<file path="config.mk">
export PLATFORM = ihp-sg13g2
export DESIGN_NAME = mult_div_unit
export DESIGN_NICKNAME = d
export VERILOG_FILES = /design/src/rtl/mult_div_unit.sv
export SDC_FILE = /design/constraint.sdc
export NUM_CORES = 1
export LEC_CHECK = 0
export ABC_CLOCK_PERIOD_IN_PS = 5600
export CAP_MARGIN = 20
export CORE_MARGIN = 25
export CORE_UTILIZATION = 45
export CTS_CLUSTER_SIZE = 7
export DETAILED_ROUTE_END_ITERATION = 8
export DONT_BUFFER_PORTS = 1
export MAX_ROUTING_LAYER = Metal4
export PLACE_DENSITY = 0.71
export SLEW_MARGIN = 20
export SYNTH_ARGS = -nofsm -noshare
export SYNTH_HDL_FRONTEND = slang
export SYNTH_SLANG_ARGS = --single-unit
</file>
<file path="constraint.sdc">
create_clock -name clk -period 5.6 [get_ports clk]
set_input_delay 0.56 -clock clk [delete_from_list [all_inputs] [get_ports clk]]
set_output_delay 0.56 -clock clk [all_outputs]
set_load 0.1 [all_outputs]
</file>
<file path="src/rtl/mult_div_unit.sv">
// Multicycle signed multiply/divide unit: radix-2 Booth multiply and restoring
// divide, one bit per cycle, results held in hi/lo until the next completion.
module mult_div_unit #(
  parameter int WIDTH = 32,
  parameter int CNT_W = 6
) (
  input  logic             clk,
  input  logic             reset,
  input  logic [1:0]       div_mult_ctrl,
  input  logic             start,
  input  logic [WIDTH-1:0] a,
  input  logic [WIDTH-1:0] b,
  output logic             busy,
  output logic             done,
  output logic             div_zero,
  output logic [WIDTH-1:0] hi,
  output logic [WIDTH-1:0] lo
);

  typedef enum logic [2:0] {IDLE, MULT_RUN, DIV_RUN, FINISH, DZ} state_t;

  localparam logic [1:0]       CMD_MULT = 2'b01;
  localparam logic [1:0]       CMD_DIV  = 2'b10;
  localparam logic [CNT_W-1:0] LAST     = CNT_W'(WIDTH - 1);

  state_t           state;
  logic [CNT_W-1:0] count;
  logic [WIDTH:0]   acc;     // Booth accumulator / division remainder
  logic [WIDTH-1:0] mq;      // multiplier / quotient shift register
  logic [WIDTH-1:0] opnd;    // multiplicand / divisor magnitude
  logic             q_m1;
  logic             is_div;
  logic             sign_a;
  logic             sign_b;

  logic [WIDTH-1:0] abs_a, abs_b;
  logic [WIDTH:0]   opnd_ext, booth_sum, div_shift, div_rem;
  logic             div_ge;
  logic [WIDTH-1:0] quot_s, rem_s;

  // NOTE: every always_comb output gets a value before any branch, so no latch is inferred.
  always_comb begin
    abs_a     = a[WIDTH-1] ? -a : a;
    abs_b     = b[WIDTH-1] ? -b : b;
    // The extra accumulator bit keeps Booth from overflowing on a -2^(WIDTH-1) multiplicand.
    opnd_ext  = is_div ? {1'b0, opnd} : {opnd[WIDTH-1], opnd};
    booth_sum = acc;
    case ({mq[0], q_m1})
      2'b01:   booth_sum = acc + opnd_ext;
      2'b10:   booth_sum = acc - opnd_ext;
      default: booth_sum = acc;
    endcase
    div_shift = {acc[WIDTH-1:0], mq[WIDTH-1]};
    div_ge    = (div_shift >= opnd_ext);
    div_rem   = div_ge ? (div_shift - opnd_ext) : div_shift;
    quot_s    = (sign_a ^ sign_b) ? -mq : mq;
    rem_s     = sign_a ? -acc[WIDTH-1:0] : acc[WIDTH-1:0];
  end

  // NOTE: sequential state uses non-blocking assignments only, so every register
  // samples the pre-edge values regardless of statement order.
  always_ff @(posedge clk or negedge reset) begin
    if (!reset) begin
      state    <= IDLE;
      count    <= '0;
      acc      <= '0;
      mq       <= '0;
      opnd     <= '0;
      q_m1     <= 1'b0;
      is_div   <= 1'b0;
      sign_a   <= 1'b0;
      sign_b   <= 1'b0;
      busy     <= 1'b0;
      done     <= 1'b0;
      div_zero <= 1'b0;
      hi       <= '0;
      lo       <= '0;
    end else begin
      done <= 1'b0;
      case (state)
        IDLE: begin
          if (start && div_mult_ctrl == CMD_MULT) begin
            acc      <= '0;
            mq       <= b;
            opnd     <= a;
            q_m1     <= 1'b0;
            is_div   <= 1'b0;
            div_zero <= 1'b0;
            busy     <= 1'b1;
            count    <= '0;
            state    <= MULT_RUN;
          end else if (start && div_mult_ctrl == CMD_DIV) begin
            busy <= 1'b1;
            if (b != '0) begin
              acc      <= '0;
              mq       <= abs_a;
              opnd     <= abs_b;
              sign_a   <= a[WIDTH-1];
              sign_b   <= b[WIDTH-1];
              is_div   <= 1'b1;
              div_zero <= 1'b0;
              count    <= '0;
              state    <= DIV_RUN;
            end else begin
              state <= DZ;
            end
          end
        end
        MULT_RUN: begin
          acc   <= {booth_sum[WIDTH], booth_sum[WIDTH:1]};
          mq    <= {booth_sum[0], mq[WIDTH-1:1]};
          q_m1  <= mq[0];
          count <= count + 1'b1;
          if (count == LAST) state <= FINISH;
        end
        DIV_RUN: begin
          acc   <= div_rem;
          mq    <= {mq[WIDTH-2:0], div_ge};
          count <= count + 1'b1;
          if (count == LAST) state <= FINISH;
        end
        FINISH: begin
          if (is_div) begin
            hi <= rem_s;
            lo <= quot_s;
          end else begin
            hi <= acc[WIDTH-1:0];
            lo <= mq;
          end
          done  <= 1'b1;
          busy  <= 1'b0;
          state <= IDLE;
        end
        DZ: begin
          div_zero <= 1'b1;
          done     <= 1'b1;
          busy     <= 1'b0;
          state    <= IDLE;
        end
        default: state <= IDLE;
      endcase
    end
  end

endmodule

</file>
==> results of run 1 <==
[final timing paths]
path / to / slack, ps / cells past startpoint
worst max-delay path: acc[31] / 1650 / 20
worst min-delay path: opnd[5] / 290 / 2
worst max register to register: acc[31] / 1650 / 20
worst min register to register: opnd[5] / 290 / 2
max in group asynchronous: lo[29] / 5050 / 0
min in group asynchronous: hi[10] / 330 / 0
[sequential cells by signal, summed over array words and instances, names as in the netlist, 3 cells and up]
| signal | count |
|---|---|
| opnd | 32 |
| acc | 33 |
| lo | 32 |
| count | 6 |
| hi | 32 |
| state | 3 |
| mq | 32 |
[stage by stage]
stage	area, um2	setup slack (ps)	cells
3_5_place_dp	28100	1460	2176
5_1_grt	29700	1370	2240
3_3_place_gp	28100	1610	2176
4_1_cts	29700	1790	2240
2_1_floorplan	29500	2270	2299
6_report	29700	1650	2240
[critical path, delay by kind of cell (launching register included)]
family / cells / cell delay [ps]
AO/OA/AOI/OAI: 10 / 1890
AND/OR/NAND/NOR: 4 / 690
XOR/XNOR: 3 / 450
buffers and inverters: 2 / 420
flip-flops: 1 / 210
multiplexers: 1 / 170
[placed cells by master, fill, tap and decap left out, types with 89 or more instances in the layout]
cell / netlist / routed
nand2_1: 276 / 276
a22oi_1: 90 / 90
o21ai_1: 301 / 301
nor2_1: 212 / 212
a21oi_1: 159 / 159
dfrbpq_1: 177 / 177
inv_1: 74 / 89
xnor2_1: 195 / 195
buf_1: 212 / 183
xor2_1: 90 / 90
[cell families after synthesis]
family | Yosys count | share of synthesized area (%)
xor gates and xnor gates | 285 | 14.0
AOI/OAI and AO/OA | 601 | 19.8
and+or+nand+nor | 819 | 23.8
muxes | 37 | 2.28
DFF | 177 | 29.4
buffers and inverters | 380 | 10.6
[layout make-up]
class                   count  share of cell area [%]
clock buffers              49                    5.07
clock inverters            15                   0.275
inverters                  74                    1.36
multi-input cells        1742                    59.6
flip-flops and latches    177                    29.2
repair buffers            183                    4.47
[layer usage]
metal	wire, um	GRT usage, %	part of all wire (%)	vias to the layer above
Metal1	-	-	-	7683
Metal4	3430	0.219	5.1	0
Metal5	0	-	0	-
Metal3	31000	15.3	46	605
Metal2	33200	22.5	49	7363
==> impl_metrics.json, run 1 <==
{
  "wl_per_cell_um": 30.2,
  "reg2reg_from": "q_m1",
  "min_from": "opnd[5]",
  "worst_pin_slew_ps": 507,
  "synth.area.top_cells": "dfrbpq_1 (29%), xnor2_1 (9.6%), o21ai_1 (9.3%)",
  "cpMostUsedCell": "o21ai_1",
  "portBuffers": 0,
  "avgSynthCellArea_um2": 12.8,
  "seqCellArea_um2": 8670,
  "setup_tns_ps": 0,
  "slew_headroom_pct": 79.8,
  "routed-via-count": 15700,
  "fin_skew_ps": 9.16,
  "dieArea_um2": 93600,
  "ctsLongestPathBuffers": 3,
  "yosysMostFrequentCell": "o21ai_1",
  "status": "finished, violations left",
  "final_util_pct": 45.9,
  "drv_slew": 0,
  "synth_top_cells_by_count": "o21ai_1 (301), nand2_1 (276), buf_1 (212), nor2_1 (212), xnor2_1 (195)",
  "clk_latency_ps": 380,
  "wl_um": 67700,
  "critPathMaxStageDelay_ps": 410,
  "routabilityCongestion": 0.637,
  "period_minus_slack_ps": 3950,
  "fin_hold_ws_ps": 291,
  "grt_pass1_wl_um": 104000,
  "antenna_found_initial": 0,
  "fmax_ghz": 0.253,
  "synth_cell_types": 37,
  "cts_root_buf": "buf_8",
  "drv_fanout": 1,
  "rows": 67,
  "postCtsSetupBuffers": 0,
  "syn_area_um2": 29500,
  "start_util_pct": 45.6,
  "ys_ff_latch": 177,
  "grt_pass1_vias": 15000,
  "rsz0062_at_grt": "no",
  "crit_chain": "nand2b_1 -> buf_1 -> buf_1 -> o21ai_1 -> xnor2_1 -> xnor2_1 -> o21ai_1 -> o21ai_1 -> o21ai_1 -> a22oi_1 -> o21ai_1 -> and3_2 -> a22oi_1 -> a221oi_1 -> or3_1 -> a21o_1 -> mux2_1 -> nor4_2 -> xor2_1 -> o21ai_1",
  "ys_seq_area_share_pct": 29.4,
  "final.fill_count": 3934,
  "synth_top_area_share_pct": 29.4,
  "tritoncts": "done",
  "syn-num-nets": 2368,
  "antenna_cells": 0,
  "min_path_type": "reg2reg",
  "critPathLaunch": "q_m1",
  "drive_gt1_share_pct": 3.57,
  "drt-pass1-iter-count": 5,
  "vias_per_cell": 6.99,
  "crit_required_ps": 5860,
  "cts.sinks": 177,
  "syn_inst": 2299,
  "taps": 0,
  "die_y_um": 306,
  "syn_to_final_growth_pct": 0.646,
  "slowest_stage": "o21ai_1",
  "worstSetupStartpointType": "flop",
  "violations": "max-fanout violations",
  "path_max_fanout": 8,
  "arrival_ps": 4210,
  "core_um2": 64700,
  "io_pins": 136,
  "nNetsFinal": 2296,
  "synthFlopType": "dfrbpq_1",
  "critPathKind": "reg2reg",
  "path_clk_slew_ps": 30,
  "end_kind": "flop",
  "drv_cap": 0,
  "multi_input_comb_area_um2": 17700,
  "final.period_utilization_pct": 70.6,
  "grt_util_all_layers_pct": 12.9,
  "yosysTopAreaCell": "dfrbpq_1",
  "grt_max_degree": 178,
  "dp_hpwl_um": 53100,
  "holdBufCountCts": 0,
  "htreeDepth": 5,
  "grt_overflow_total": 0,
  "antenna_left": 0,
  "drc": 0,
  "finalHoldViolCount": 0,
  "yosysWarnings": 1,
  "post_cts_resized": 0,
  "finalSetupViolations": 0,
  "numCtsBuffers": 49,
  "first_iter_violations": 1158,
  "fp.dieW_um": 306
}
Power of run 1 is not shown: default switching activity piles up to over one toggle a cycle in this logic, so the estimate is an artifact.
==> run 2, diff against run 1 <==
- ABC_CLOCK_PERIOD_IN_PS: 5600 -> 3280
- PLACE_DENSITY: 0.71 -> 0.74
- clock period: 5.6 -> 3.28 ns (I/O delays scaled with it)
==> run 2 against run 1 <==
  * The run ends with max-fanout violations, negative setup slack unresolved
  * Cell count up 7.5%
  * Routed wire length up 1.3%
  * First-iteration DRC count down 0.86%
  * Critical path depth up 14
  * Non-clock buffer count up 168
  * Die area unchanged
  * Critical path type unchanged
  * Highest routed layer unchanged
==> impl_metrics.json, run 2 (same netlist as run 1, synthesis figures left out) <==
{
  "rsz0062_at_grt": "yes",
  "nNetsFinal": 2464,
  "die_y_um": 306,
  "drc": 0,
  "finalSetupViolations": 1,
  "cts.sinks": 177,
  "drt-pass1-iter-count": 4,
  "final_cell_mix": "o21ai_1 (301), buf_1 (300), nand2_1 (274), nor2_1 (212), xnor2_1 (195)",
  "wl_per_cell_um": 28.5,
  "dp_hpwl_um": 53500,
  "violations": "max-fanout violations, negative setup slack",
  "routed-via-count": 16300,
  "path_clk_slew_ps": 30,
  "worstSetupStartpointType": "flop",
  "cpMostUsedCell": "buf_1",
  "largest_reg_flops": 33,
  "crit_required_ps": 3530,
  "grt_max_degree": 178,
  "drv_fanout": 1,
  "antenna_found_initial": 0,
  "period_minus_slack_ps": 3390,
  "critPathMaxStageDelay_ps": 280,
  "fp.dieW_um": 306,
  "grt_util_all_layers_pct": 12.7,
  "drive_gt1_share_pct": 6.40,
  "grt_overflow_total": 0,
  "portBuffers": 0,
  "metal2_length_um": 32700,
  "finalHoldViolCount": 0,
  "worst_pin_slew_ps": 547,
  "wl_um": 68600,
  "grt_pass1_wl_um": 103000,
  "slowest_stage": "dfrbpq_1",
  "ctsLongestPathBuffers": 3,
  "final.period_utilization_pct": 103,
  "start_util_pct": 45.6,
  "regMostFlops": "acc",
  "path_delay_family": "buffers and inverters",
  "arrival_ps": 3640,
  "dieArea_um2": 93600,
  "grt_pass1_vias": 15200,
  "wl_metal3_um": 30100,
  "drv_slew": 0,
  "critPathKind": "reg2reg",
  "antenna_left": 0,
  "fin_skew_ps": 9.56,
  "fmax_ghz": 0.295,
  "clk_latency_ps": 380,
  "drv_cap": 0,
  "tritoncts": "done",
  "holdBufCountCts": 0,
  "status": "finished, violations left",
  "numCtsBuffers": 49,
  "core_um2": 64700,
  "fin_hold_ws_ps": 87.2,
  "crit_buf_inv": 28,
  "cts_root_buf": "buf_8",
  "rows": 67,
  "wl_metal4_um": 5730,
  "first_iter_violations": 1148,
  "io_pins": 136,
  "routabilityCongestion": 0.656,
  "path_max_fanout": 6,
  "final.setup.worst_slack_ps": -110,
  "min_path_type": "in2async",
  "final_common_cell": "o21ai_1",
  "taps": 0,
  "end_kind": "flop",
  "syn_to_final_growth_pct": 6.23,
  "htreeDepth": 5,
  "antenna_cells": 0,
  "slew_headroom_pct": 78.2,
  "vias_per_cell": 6.76
}
-- run 2: cell count changes in the layout (fill, tap and decap cells not counted), moves of 4 or more --
cell      previous run  this run
dfrbpq_2             0         4
buf_4                0        11
a21oi_1            159       155
buf_2                0        29
nor3_1              63        56
a21oi_2              2         6
nor3_2               5        12
buf_1              183       300
dfrbpq_1           177       173
buf_8               33        44
-- run 2: repair_timing --
item | CTS | global route
setup endpoints to repair | 1 | 35
pin swaps | 0 | 43
setup buffers | 0 | 68
hold endpoints to repair | 0 | 0
resized for setup | 1 | 39
-- run 2: final cells by class --
type                            count  area [um2]
Clock inverter                     15        81.6
Clock buffer                       49        1500
Timing Repair Buffer              351        2860
Multi-Input combinational cell   1742       17800
Fill cell                        3860       33300
Inverter                           74         405
Sequential cell                   177        8680
-- run 2: path summary, 6_finish.rpt --
| check | cells after the start | slack (ps) | start | end |
|---|---|---|---|---|
| min in group clk | 1 | 100 | a[31] | sign_a |
| min reg2reg | 2 | 300 | opnd[27] | opnd[27] |
| max reg2reg | 34 | -110 | acc[1] | acc[3] |
| min | 0 | 90 | reset | hi[10] |
| max | 34 | -110 | acc[1] | acc[3] |
| max in group asynchronous | 0 | 2880 | reset | mq[30] |
-- run 2: per-stage QoR --
step | setup TNS (ps) | setup slack [ps] | util [%] | instance area, um2 | cells
final | -110 | -110 | 48.4 | 31300 | 2408
after global routing | -1270 | -331 | 48.4 | 31300 | 2408
after CTS | 0 | 13.3 | 47.4 | 30700 | 2342
after detailed placement | 0 | 22.9 | 45.0 | 29100 | 2278
after global placement | 0 | 117 | 45.0 | 29100 | 2278
after floorplan | 0 | 177 | - | 29500 | 2299
-- run 2: routing by layer --
layer	share of wire [%]	global-route usage [%]
Metal4	8.4	0.912
Metal2	48	22.0
Metal5	0	-
Metal3	44	14.7
Power of run 2 is left out for the same reason.
==> run 3, diff against run 2 <==
- BUFFER_PORTS_ARGS: unset -> -buffer_cell sg13g2_buf_2
- DONT_BUFFER_PORTS: 1 -> unset
- PLACE_DENSITY: 0.74 -> 0.76
==> run 3 against run 2 <==
  * The flow still finishes with violations (max-fanout violations, negative setup slack)
  * Flip-flop and latch count is the same
  * Non-clock buffer count rose by 158
  * Clock skew rose by 1.2 ps
  * Die area unchanged
  * Cell count grew 6.6%
  * Worst setup slack improved by 98 ps
  * Via count grew 3.6%
  * Global-route usage increased by 0.43 points
  * Final area grew 4.2%
  * First-iteration DRC count rose by 18%
  * Register-to-register slack improved by 98 ps
  * Critical path depth decreased by 12
  * Critical endpoint is now acc[31]
==> impl_metrics.json, run 3 (same netlist as run 1, synthesis figures left out) <==
{
  "status": "finished, violations left",
  "violations": "max-fanout violations, negative setup slack",
  "htreeDepth": 5,
  "p_leak_nw": 2180,
  "fin_hold_ws_ps": 198,
  "io_pins": 136,
  "core_um2": 64700,
  "placed_cells": 2451,
  "finalSetupViolations": 1,
  "crit_buf_inv": 5,
  "vias_per_cell": 6.57,
  "gr-usage-metal3_pct": 14.9,
  "reg2reg_from": "opnd[1]",
  "die_y_um": 306,
  "final.period_utilization_pct": 100,
  "post-place-ws_ps": -107,
  "drc": 0,
  "final_cell_mix": "buf_1 (327), o21ai_1 (301), nand2_1 (276), nor2_1 (212), xnor2_1 (195)",
  "antenna_cells": 0,
  "rows": 67,
  "wl_um": 69900,
  "final_common_cell": "buf_1",
  "fin_cells": 2566,
  "nNetsFinal": 2622,
  "drv_cap": 0,
  "worstSetupStartpointType": "flop",
  "drt-pass1-iter-count": 5,
  "grt_util_all_layers_pct": 13.1,
  "r2r_cells": 22,
  "path_clk_slew_ps": 30,
  "clk_latency_ps": 380,
  "slew_headroom_pct": 68.1,
  "worst_pin_slew_ps": 799,
  "finalHoldViolCount": 0,
  "cts_root_buf": "buf_8",
  "wl_per_cell_um": 27.2,
  "grt_max_degree": 17,
  "multi_input_comb_area_um2": 17800,
  "crit_cells": 22,
  "start_util_pct": 45.6,
  "cts.sinks": 177,
  "crit_chain": "nor4_2 -> buf_8 -> nand3_1 -> buf_1 -> nor3_1 -> a221oi_1 -> a21oi_1 -> inv_1 -> a21oi_2 -> nor3_2 -> o21ai_1 -> buf_2 -> and3_2 -> a22oi_1 -> buf_2 -> a221oi_1 -> or3_1 -> a21o_1 -> mux2_1 -> nor4_2 -> xor2_1 -> o21ai_1",
  "antenna_left": 0,
  "path_max_fanout": 6,
  "arrival_ps": 3540,
  "critPathLaunch": "opnd[1]",
  "drv_fanout": 1,
  "endpoint": "acc[31]",
  "holdBufCountCts": 0,
  "numCtsBuffers": 49,
  "grt_util_metal2_pct": 23.4,
  "taps": 0,
  "top_usage_layer": "Metal2",
  "dp_hpwl_um": 55900,
  "end_kind": "flop",
  "min_path_type": "in2reg",
  "critPathMaxStageDelay_ps": 200,
  "path_delay_family": "simple AND/OR/NAND/NOR gates",
  "ctsLongestPathBuffers": 3,
  "period_minus_slack_ps": 3290,
  "syn_to_final_growth_pct": 10.7,
  "largest_reg_flops": 33,
  "reg2reg_slack_ps": -10,
  "grt_pass1_vias": 15900,
  "rsz0062_at_grt": "yes",
  "antenna_found_initial": 0,
  "drv_slew": 0,
  "dieArea_um2": 93600,
  "grt_pass1_wl_um": 108000,
  "routabilityCongestion": 0.649,
  "power_density_nw_per_um2": 570,
  "fin_skew_ps": 10.7,
  "crit_required_ps": 3520,
  "final.fill_count": 3804,
  "critPathKind": "reg2reg",
  "r2r-end": "acc[31]",
  "drive_gt1_share_pct": 10.9,
  "slowest_stage": "dfrbpq_2",
  "use_metal4_pct": 0.561,
  "ir_drop_mv": 14.3,
  "first_iter_violations": 1360,
  "seqCellArea_um2": 8680,
  "portBuffers": 135,
  "fmax_ghz": 0.304,
  "fp.dieW_um": 306,
  "regMostFlops": "acc",
  "tritoncts": "done",
  "grt_overflow_total": 0,
  "final.setup.worst_slack_ps": -12.2,
  "routed-via-count": 16900
}
[run 3: cell types whose count changed in the layout (fill, tap and decap cells not counted), moves of 2 or more]
cell | before | now
buf_2 | 29 | 164
buf_1 | 300 | 327
buf_4 | 11 | 9
buf_8 | 44 | 42
nand2_1 | 274 | 276
nand2_2 | 6 | 4
nor3_1 | 56 | 58
nor3_2 | 12 | 10
[run 3: area by class of cell]
class                      instances  share of cell area (%)
timing repair buffer             509                    12.9
multi-input combinational       1742                    54.4
clock inverter                    15                   0.250
inverter                          74                    1.23
clock buffer                      49                    4.61
sequential                       177                    26.6
[run 3: timing repair]
action / CTS / global route
resized for setup: 5 / 31
endpoints found under the setup margin: 12 / 36
setup buffers: 3 / 48
endpoints found under the hold margin: 0 / 0
pin swaps: 2 / 48
[run 3: stage by stage]
| stage | cell area, um2 | power [mW] | TNS, ps | utilization (%) |
|---|---|---|---|---|
| after detailed placement | 30500 | 15.8 | -515 | 47.2 |
| after CTS | 32100 | 18.1 | 0 | 49.7 |
| after floorplan | 29500 | 13.6 | 0 | - |
| after global routing | 32600 | 19.8 | -1130 | 50.5 |
| after global placement | 30500 | 15.5 | 0 | 47.2 |
| final | 32600 | 18.6 | -12.2 | 50.5 |
[run 3: where the power goes]
| group | switching, mW | internal, mW |
|---|---|---|
| Sequential | 0.685 | 4.34 |
| Clock | 0.764 | 1.46 |
| Combinational | 6.96 | 4.38 |
[run 3: per-layer routing]
metal / wire, um / vias up
Metal1: - / 8348
Metal2: 34300 / 7742
Metal3: 30700 / 773
Metal4: 4900 / 0
Metal5: 0 / -
[run 3: worst register-to-register path, stage by stage (launching register included)]
cell and delay [ps]:
dfrbpq_2 200, nor4_2 170, buf_8 130, nand3_1 160, buf_1 110, nor3_1 190, a221oi_1 130, a21oi_1 190
inv_1 80, a21oi_2 120, nor3_2 70, o21ai_1 100, buf_2 120, and3_2 150, a22oi_1 70, buf_2 100
a221oi_1 160, or3_1 150, a21o_1 130, mux2_1 180, nor4_2 170, xor2_1 190, o21ai_1 100
[run 3: worst min path at each step]
stage	startpoint	endpoint	cells past startpoint
detailed placement	hi[24]	hi[24]	2
global route	a[9]	opnd[9]	3
floorplan	count[5]	count[5]	2
global placement	hi[17]	hi[17]	2
finish	a[11]	opnd[11]	3
CTS	a[9]	opnd[9]	3
Power figures use the tool's default switching activity.
